<file path="src/rtl/display_scan_controller.sv">
// Time-multiplexed scan controller for active-low seven-segment digits on a shared segment bus.
// Values are double-buffered so a frame never tears; a dead gap before each digit prevents ghosting.
module display_scan_controller #(
    parameter int NUM_DISPLAYS = 2,
    parameter int DIGIT_CYCLES = 4,
    parameter int DEAD_CYCLES  = 1
) (
    input  logic                                                      clk,
    input  logic                                                      reset,
    input  logic                                                      enable,
    input  logic [NUM_DISPLAYS-1:0][3:0]                              value,
    input  logic                                                      load,
    input  logic                                                      lz_en,
    output logic [6:0]                                                seg,
    output logic [NUM_DISPLAYS-1:0]                                   an,
    output logic [((NUM_DISPLAYS > 1) ? $clog2(NUM_DISPLAYS) : 1)-1:0] digit_sel,
    output logic                                                      frame_done
);

    localparam int SEL_W   = (NUM_DISPLAYS > 1) ? $clog2(NUM_DISPLAYS) : 1;
    localparam int MAX_CYC = (DIGIT_CYCLES > DEAD_CYCLES) ? DIGIT_CYCLES : DEAD_CYCLES;
    localparam int CNT_W   = (MAX_CYC > 1) ? $clog2(MAX_CYC) : 1;

    localparam logic [CNT_W-1:0] DIGIT_LAST = CNT_W'(DIGIT_CYCLES - 1);
    localparam logic [CNT_W-1:0] DEAD_LAST  = CNT_W'((DEAD_CYCLES > 0) ? DEAD_CYCLES - 1 : 0);
    localparam logic [SEL_W-1:0] SEL_LAST   = SEL_W'(NUM_DISPLAYS - 1);

    localparam logic [1:0] S_IDLE  = 2'd0;
    localparam logic [1:0] S_DEAD  = 2'd1;
    localparam logic [1:0] S_ON    = 2'd2;
    localparam logic [1:0] S_FIRST = (DEAD_CYCLES > 0) ? S_DEAD : S_ON;

    logic [1:0]                    state, state_n;
    logic [CNT_W-1:0]              cnt, cnt_n;
    logic [SEL_W-1:0]              sel_n;
    logic [NUM_DISPLAYS-1:0][3:0]  pending, active, active_n;
    logic                          frame_start;
    logic [3:0]                    digit_val;
    logic                          blank, nonzero_above, lit;
    logic [6:0]                    seg_n;
    logic [NUM_DISPLAYS-1:0]       an_n;
    logic                          frame_done_n;

    function automatic logic [6:0] decode(input logic [3:0] d);
        case (d)
            4'h0: decode = 7'b1000000;
            4'h1: decode = 7'b1111001;
            4'h2: decode = 7'b0100100;
            4'h3: decode = 7'b0110000;
            4'h4: decode = 7'b0011001;
            4'h5: decode = 7'b0010010;
            4'h6: decode = 7'b0000010;
            4'h7: decode = 7'b1111000;
            4'h8: decode = 7'b0000000;
            4'h9: decode = 7'b0010000;
            4'hA: decode = 7'b0001000;
            4'hB: decode = 7'b0000011;
            4'hC: decode = 7'b1000110;
            4'hD: decode = 7'b0100001;
            4'hE: decode = 7'b0000110;
            default: decode = 7'b0001110;
        endcase
    endfunction

    always_comb begin
        state_n     = state;
        cnt_n       = cnt;
        sel_n       = digit_sel;
        frame_start = 1'b0;
        if (!enable) begin
            state_n = S_IDLE;
            cnt_n   = '0;
            sel_n   = '0;
        end else begin
            case (state)
                S_IDLE: begin
                    frame_start = 1'b1;
                    state_n     = S_FIRST;
                    cnt_n       = '0;
                    sel_n       = '0;
                end
                S_DEAD: begin
                    if (cnt == DEAD_LAST) begin
                        state_n = S_ON;
                        cnt_n   = '0;
                    end else begin
                        cnt_n = cnt + CNT_W'(1);
                    end
                end
                S_ON: begin
                    if (cnt == DIGIT_LAST) begin
                        state_n = S_FIRST;
                        cnt_n   = '0;
                        if (digit_sel == SEL_LAST) begin
                            sel_n       = '0;
                            frame_start = 1'b1;
                        end else begin
                            sel_n = digit_sel + SEL_W'(1);
                        end
                    end else begin
                        cnt_n = cnt + CNT_W'(1);
                    end
                end
                default: begin
                    state_n = S_IDLE;
                    cnt_n   = '0;
                    sel_n   = '0;
                end
            endcase
        end
    end

    // Outputs are derived from the next-cycle view so the registered pins line up with the state.
    always_comb begin
        active_n      = frame_start ? pending : active;
        digit_val     = '0;
        blank         = 1'b0;
        nonzero_above = 1'b0;
        for (int i = NUM_DISPLAYS - 1; i >= 0; i--) begin
            nonzero_above = nonzero_above | (active_n[i] != 4'd0);
            if (sel_n == SEL_W'(i)) begin
                digit_val = active_n[i];
                blank     = lz_en && (i != 0) && !nonzero_above;
            end
        end
        lit  = (state_n == S_ON) && !blank;
        an_n = '1;
        for (int i = 0; i < NUM_DISPLAYS; i++) begin
            if (lit && (sel_n == SEL_W'(i))) an_n[i] = 1'b0;
        end
        seg_n        = lit ? decode(digit_val) : 7'h7F;
        frame_done_n = (state_n == S_ON) && (sel_n == SEL_LAST) && (cnt_n == DIGIT_LAST);
    end

    always_ff @(posedge clk) begin
        if (reset) begin
            state      <= S_IDLE;
            cnt        <= '0;
            digit_sel  <= '0;
            pending    <= '0;
            active     <= '0;
            seg        <= 7'h7F;
            an         <= '1;
            frame_done <= 1'b0;
        end else begin
            state      <= state_n;
            cnt        <= cnt_n;
            digit_sel  <= sel_n;
            active     <= active_n;
            seg        <= seg_n;
            an         <= an_n;
            frame_done <= frame_done_n;
            if (load) pending <= value;
        end
    end

endmodule

</file>
<file path="config.mk">
export PLATFORM = asap7
export DESIGN_NAME = display_scan_controller
export DESIGN_NICKNAME = d
export VERILOG_FILES = /design/src/rtl/display_scan_controller.sv
export SDC_FILE = /design/constraint.sdc
export NUM_CORES = 1
export LEC_CHECK = 0
export BUFFER_PORTS_ARGS = -buffer_cell BUFx2_ASAP7_75t_R
export CORE_UTILIZATION = 44
export CORNER = TC
export CTS_BUF_LIST = BUFx8_ASAP7_75t_R
export DETAILED_ROUTE_END_ITERATION = 12
export HOLD_SLACK_MARGIN = 12.0
export SYNTH_ARGS = -nofsm -noshare
export SYNTH_HDL_FRONTEND = slang
export SYNTH_SLANG_ARGS = --single-unit
export TNS_END_PERCENT = 50
</file>
<file path="constraint.sdc">
# times in ps, capacitances in fF
create_clock -name clk -period 920 [get_ports clk]
set_input_delay 184 -clock clk [delete_from_list [all_inputs] [get_ports clk]]
set_output_delay 184 -clock clk [all_outputs]
set_load 5 [all_outputs]
</file>
==> flow_metrics.tcl, run 1 <==
set metrics [dict create \
    finalWeightedCongestion 0.501 \
    fp.dieH_um 9.71 \
    nets 224 \
    drc 0 \
    drt-initial-drc-count 52 \
    grt_overflow 0 \
    grt_pass1_wl_um 718 \
    wl_m2_um 169 \
    max_cap_viol_count 0 \
    grt_usage_pct 5.77 \
    hold_viol_final 0 \
    start_kind "primary input" \
    setup-tns-final_ps 0 \
    hold_class "reg2reg" \
    num_vias 1659 \
    vias_per_cell 6.19 \
    grt_pass1_vias 1595 \
    ant_nets 0 \
    layout_commonest_cell "DFFHQNx1" \
    setup_viol 0 \
    worst-path-buf-inv 1 \
    ys.flop_type "DFFHQNx1" \
    required_ps 962 \
    io_buffers 23 \
    drt-wirelength-per-cell_um 1.59 \
    cpPeakStageDelay_ps 74 \
    netlist_instances 193 \
    fin_crit_ps 456 \
    cts_resized 0 \
    syn_area_per_cell_sq_um 0.135 \
    final.setup_skew_ps 2.09 \
    cts_max_level 2 \
    rsz0062_at_grt "no" \
    ys_seq_elements 31 \
    cts_tree "done" \
    wl_m4_um 31 \
    cp-end-kind "register" \
    yosys_warnings 1 \
    critPathArrivalTime_ps 498 \
    seq_area_frac_synth_pct 34.6 \
    post-route-period-util_pct 49.6 \
    wl_m3_um 218 \
    relSlewSlack_pct 58.2 \
    drv_slew 0 \
    power_density_nw_per_um2 3230 \
    p_leak_nw 24.6 \
    mostFrequentLayoutCells "31 x DFFHQNx1, 27 x INVx1, 23 x BUFx2" \
    ys_types 31 \
    peakVddDrop_mv 0.884 \
    syn_nets 206 \
    rows 28 \
    cp_top_family "compound AO/OA/AOI/OAI gates" \
    cpMaxStageDelayCell "AO21x1" \
    cts_setup_buffers 0 \
    first_pass_iters 4 \
    fin_hold_ws_ps 70.0 \
    start_util_pct 45.1 \
    cp_max_fo 16 \
    synthArstFlopShare_pct 0 \
    dp_hpwl_um 338 \
    cts_buffer_depth 2 \
    clkTransAtPathRegs_ps 14 \
    crit_top_cell "OR2x2" \
    clk_latency_ps 47 \
    cts_sinks 31 \
    grt_max_degree 18 \
    status "complete, no violations" \
    die_w_um 9.71 \
    dieArea_sq_um 94.2 \
    criticalPathCategory "in2reg" \
    ctsRootBufferMaster "BUFx8" \
    coreArea_sq_um 58.0 \
    crit_chain "BUFx2 -> NAND2x1 -> AO21x1 -> OR2x2 -> OA31x2 -> XNOR2x2 -> AO222x2 -> OR2x2" \
    final_layout_size_suffix_gt1_share_pct 44.3 \
    netlist_area_sq_um 26.1 \
    cts_made_buffers 5 \
    postCtsHoldBufs 0 \
    n_antenna_cell 0 \
    pin_count 24 \
    syn_to_final_growth_pct 11.8 \
    wl_um 426 \
    tightest_slew_ps 134 \
    fmax_mhz 2190 \
]
==> routing by layer <==
layer | vias up | global-route usage, % | share of wire [%]
M3 | 70 | 12.3 | 51
M5 | 0 | 1.28 | 1.6
M4 | 11 | 2.53 | 7.3
M2 | 872 | 11.7 | 40
M7 | - | 0 | 0
M6 | 0 | 0 | 0
M1 | 706 | - | -
==> flip-flops by register name, indices dropped and copies added (netlist names) <==
signal / flops
active: 8
an: 2
cnt: 2
digit_sel: 1
frame_done: 1
pending: 8
seg: 7
state: 2
==> cells in the mapped netlist, types with 6 or more instances <==
cell type | instances | area, sq um
AO31x2 | 7 | 1.63
DFFHQNx1 | 31 | 9.04
AND4x1 | 6 | 0.612
OA31x2 | 9 | 1.97
AO21x1 | 8 | 0.700
OR2x2 | 7 | 0.612
INVx1 | 25 | 1.09
OA211x2 | 13 | 1.52
NAND2x1 | 14 | 1.22
AND2x2 | 13 | 1.14
OA21x2 | 8 | 0.816
NOR2x1 | 9 | 0.787
==> metrics by stage <==
| step | worst slack (ps) | instances | instance area (sq um) | utilization (%) | total power [mW] |
|---|---|---|---|---|---|
| 6_report | 464 | 268 | 29.2 | 50.4 | 0.0943 |
| 5_1_grt | 457 | 268 | 29.2 | 50.4 | 0.0973 |
| 4_1_cts | 465 | 268 | 29.2 | 50.4 | 0.0952 |
| 3_5_place_dp | 419 | 260 | 28.2 | 48.6 | 0.0625 |
| 3_3_place_gp | 423 | 260 | 28.2 | 48.6 | 0.0622 |
| 2_1_floorplan | 515 | 193 | 26.1 | - | 0.0608 |
==> logic make-up after synthesis <==
kind of cell               Yosys count  synth area share (%)
AOI/OAI and AO/OA                   53                  30.0
buffers and inverters               38                  9.15
and+or+nand+nor                     67                  23.9
DFF                                 31                  34.6
adders and majority gates            1                 0.502
xor gates and xnor gates             3                  1.90
==> worst paths after layout <==
kind | cells after the start | slack, ps | from | endpoint
worst max-delay path | 8 | 464 | enable | seg[0]$_SDFF_PP1_
worst min register to register | 2 | 70 | active[3]$_SDFF_PP0_ | active[3]$_SDFF_PP0_
worst max register to register | 7 | 524 | state[0]$_SDFF_PP0_ | seg[0]$_SDFF_PP1_
worst min-delay path | 2 | 70 | active[3]$_SDFF_PP0_ | active[3]$_SDFF_PP0_
==> report_power, final <==
group / switching (mW) / total [mW] / internal, mW
clock: 0.0139 / 0.0330 / 0.0191
sequential: 0.00180 / 0.0445 / 0.0426
combinational: 0.00840 / 0.0169 / 0.00844
==> cell type report <==
type                       count  area (sq um)
fill                         283          28.8
multi-input combinational    124          14.7
sequential                    31          9.04
timing repair buffer          23          1.68
tap                           56          1.63
inverter                      26          1.15
clock buffer                   5         0.875
clock inverter                 3         0.146
==> tightest hold or removal path, cell delays in order, from the launching register on <==
cell and delay [ps]:
DFFHQNx1 51, OA21x2 24, NOR2x1 8
(Power assumes the default switching activity.)
==> run 2, diff against run 1 <==
- PLACE_DENSITY: default -> 0.67
- clock period: 920 -> 418 ps (I/O delays scaled with it)
==> run 2 against run 1 <==
Net effect: global-route usage shrank 0.37 points; clock skew barely moved; combinational power up 120%; largest power group unchanged; highest routed layer unchanged.
==> flow_metrics.tcl, run 2 (same netlist as run 1, synthesis figures left out) <==
set metrics [dict create \
    reg2regPathDepth 7 \
    start_kind "register" \
    wl_um 398 \
    cts_sinks 31 \
    cts_made_buffers 5 \
    drt-initial-drc-count 15 \
    cts_buffer_depth 2 \
    drv_slew 0 \
    crit_top_cell "OA31x2" \
    crit_cells 7 \
    syn_to_final_growth_pct 13.5 \
    clkTransAtPathRegs_ps 14 \
    drt-wirelength-per-cell_um 1.47 \
    dp_hpwl_um 311 \
    grt_pass1_vias 1471 \
    grt_max_degree 18 \
    crit_chain "INVx1 -> AND3x1 -> OA31x2 -> OA31x2 -> XNOR2x2 -> AO222x2 -> OR2x2" \
    dp_cells 262 \
    cts_max_level 2 \
    n_antenna_cell 0 \
    power_density_nw_per_um2 7520 \
    criticalPathCategory "reg2reg" \
    cts_setup_buffers 0 \
    max_cap_viol_count 0 \
    cts_resized 0 \
    finalWeightedCongestion 0.532 \
    cts_tree "done" \
    whs_path_depth 2 \
    die_w_um 9.71 \
    wl_m4_um 26 \
    reg2reg_from "cnt[0]$_SDFF_PP0_" \
    fin_crit_ps 363 \
    nets 226 \
    worst-path-buf-inv 1 \
    tightest_slew_ps 125 \
    cp-end-kind "register" \
    dp_slack_ps 58.4 \
    fmax_mhz 2750 \
    cpPeakStageDelay_ps 77 \
    post-route-period-util_pct 86.9 \
    dieArea_sq_um 94.2 \
    grt_usage_pct 5.40 \
    status "complete, no violations" \
    layout_commonest_cell "DFFHQNx1" \
    rsz0062_at_grt "no" \
    required_ps 461 \
    wl_m2_um 171 \
    pin_count 24 \
    hp-start "reset" \
    io_buffers 23 \
    drc 0 \
    grt_overflow 0 \
    setup_viol 0 \
    cpMaxStageDelayCell "DFFHQNx1" \
    first_pass_iters 3 \
    wl_m3_um 188 \
    relSlewSlack_pct 60.9 \
    final.setup_skew_ps 2.08 \
    ant_nets 0 \
    finish.cell_count_without_fillers 270 \
    coreArea_sq_um 58.0 \
    fp.dieH_um 9.71 \
    mostFrequentLayoutCells "31 x DFFHQNx1, 26 x INVx1, 23 x BUFx2" \
    crit_start "cnt[0]$_SDFF_PP0_" \
    p_leak_nw 25.3 \
    rows 28 \
    postCtsHoldBufs 0 \
    ctsRootBufferMaster "BUFx8" \
    peakVddDrop_mv 1.61 \
    setup-tns-final_ps 0 \
    cp_top_family "compound AO/OA/AOI/OAI gates" \
    cp_max_fo 11 \
    grt_pass1_wl_um 661 \
    num_vias 1648 \
    final_layout_size_suffix_gt1_share_pct 45.3 \
    setup_slack_ps 54.6 \
    nFillCells 292 \
    hold_viol_final 0 \
    reg.largest.list "active: 8 flops, pending: 8 flops, seg: 7 flops" \
    hold_class "in2reg" \
    start_util_pct 45.1 \
    vias_per_cell 6.10 \
    clk_latency_ps 47 \
    critPathArrivalTime_ps 406 \
]
[run 2: changes by cell type in the layout (fill, tap and decap cells not counted)]
cell and delta:
INVx1 -1, BUFx8 +2, BUFx3 +2, INVx2 -1
[run 2: final cells by class]
cell class	count	area, sq um	area share [%]
multi-input combinational	124	14.7	49.6
tap	56	1.63	5.51
clock buffer	7	1.22	4.13
clock inverter	1	0.0437	0.148
sequential	31	9.04	30.5
timing repair buffer	25	1.85	6.25
inverter	26	1.15	3.89
[run 2: power by group]
group          leakage [nW]  internal [mW]  switching [mW]
sequential             6.86         0.0938         0.00393
combinational          16.7         0.0191          0.0185
clock                  1.70         0.0569          0.0307
[run 2: worst register-to-register path: cells and delay by family, from the launching register on]
family	cells	stage delay (ps)
AND/OR/NAND/NOR	2	79
flip-flops	1	77
AO/OA/AOI/OAI	3	126
XOR/XNOR	1	44
buffers and inverters	1	35
[run 2: worst paths after layout]
kind | end | slack (ps)
worst max-delay path | seg[0]$_SDFF_PP1_ | 55
worst min-delay path | active[3]$_SDFF_PP0_ | 52
worst max register to register | seg[0]$_SDFF_PP1_ | 55
worst min register to register | active[3]$_SDFF_PP0_ | 73
[run 2: stage by stage]
stage          instance area [sq um]  hold WS, ps  utilization (%)  power (mW)
3_5_place_dp                    28.4         72.5             48.9       0.138
2_1_floorplan                   26.1         67.2                -       0.134
5_1_grt                         29.6         51.3             51.1       0.229
3_3_place_gp                    28.4         74.6             48.9       0.138
4_1_cts                         29.6         52.0             51.1       0.225
6_report                        29.6         51.9             51.1       0.223
[run 2: routing by layer]
metal  vias up  global-route usage [%]  share of wire [%]
M1         710                       -                  -
M2         872                    11.7                 43
M3          53                    10.2                 47
M4          13                    2.32                6.5
M5           0                    2.20                2.5
M6           0                       0                  0
M7           -                       0                  0
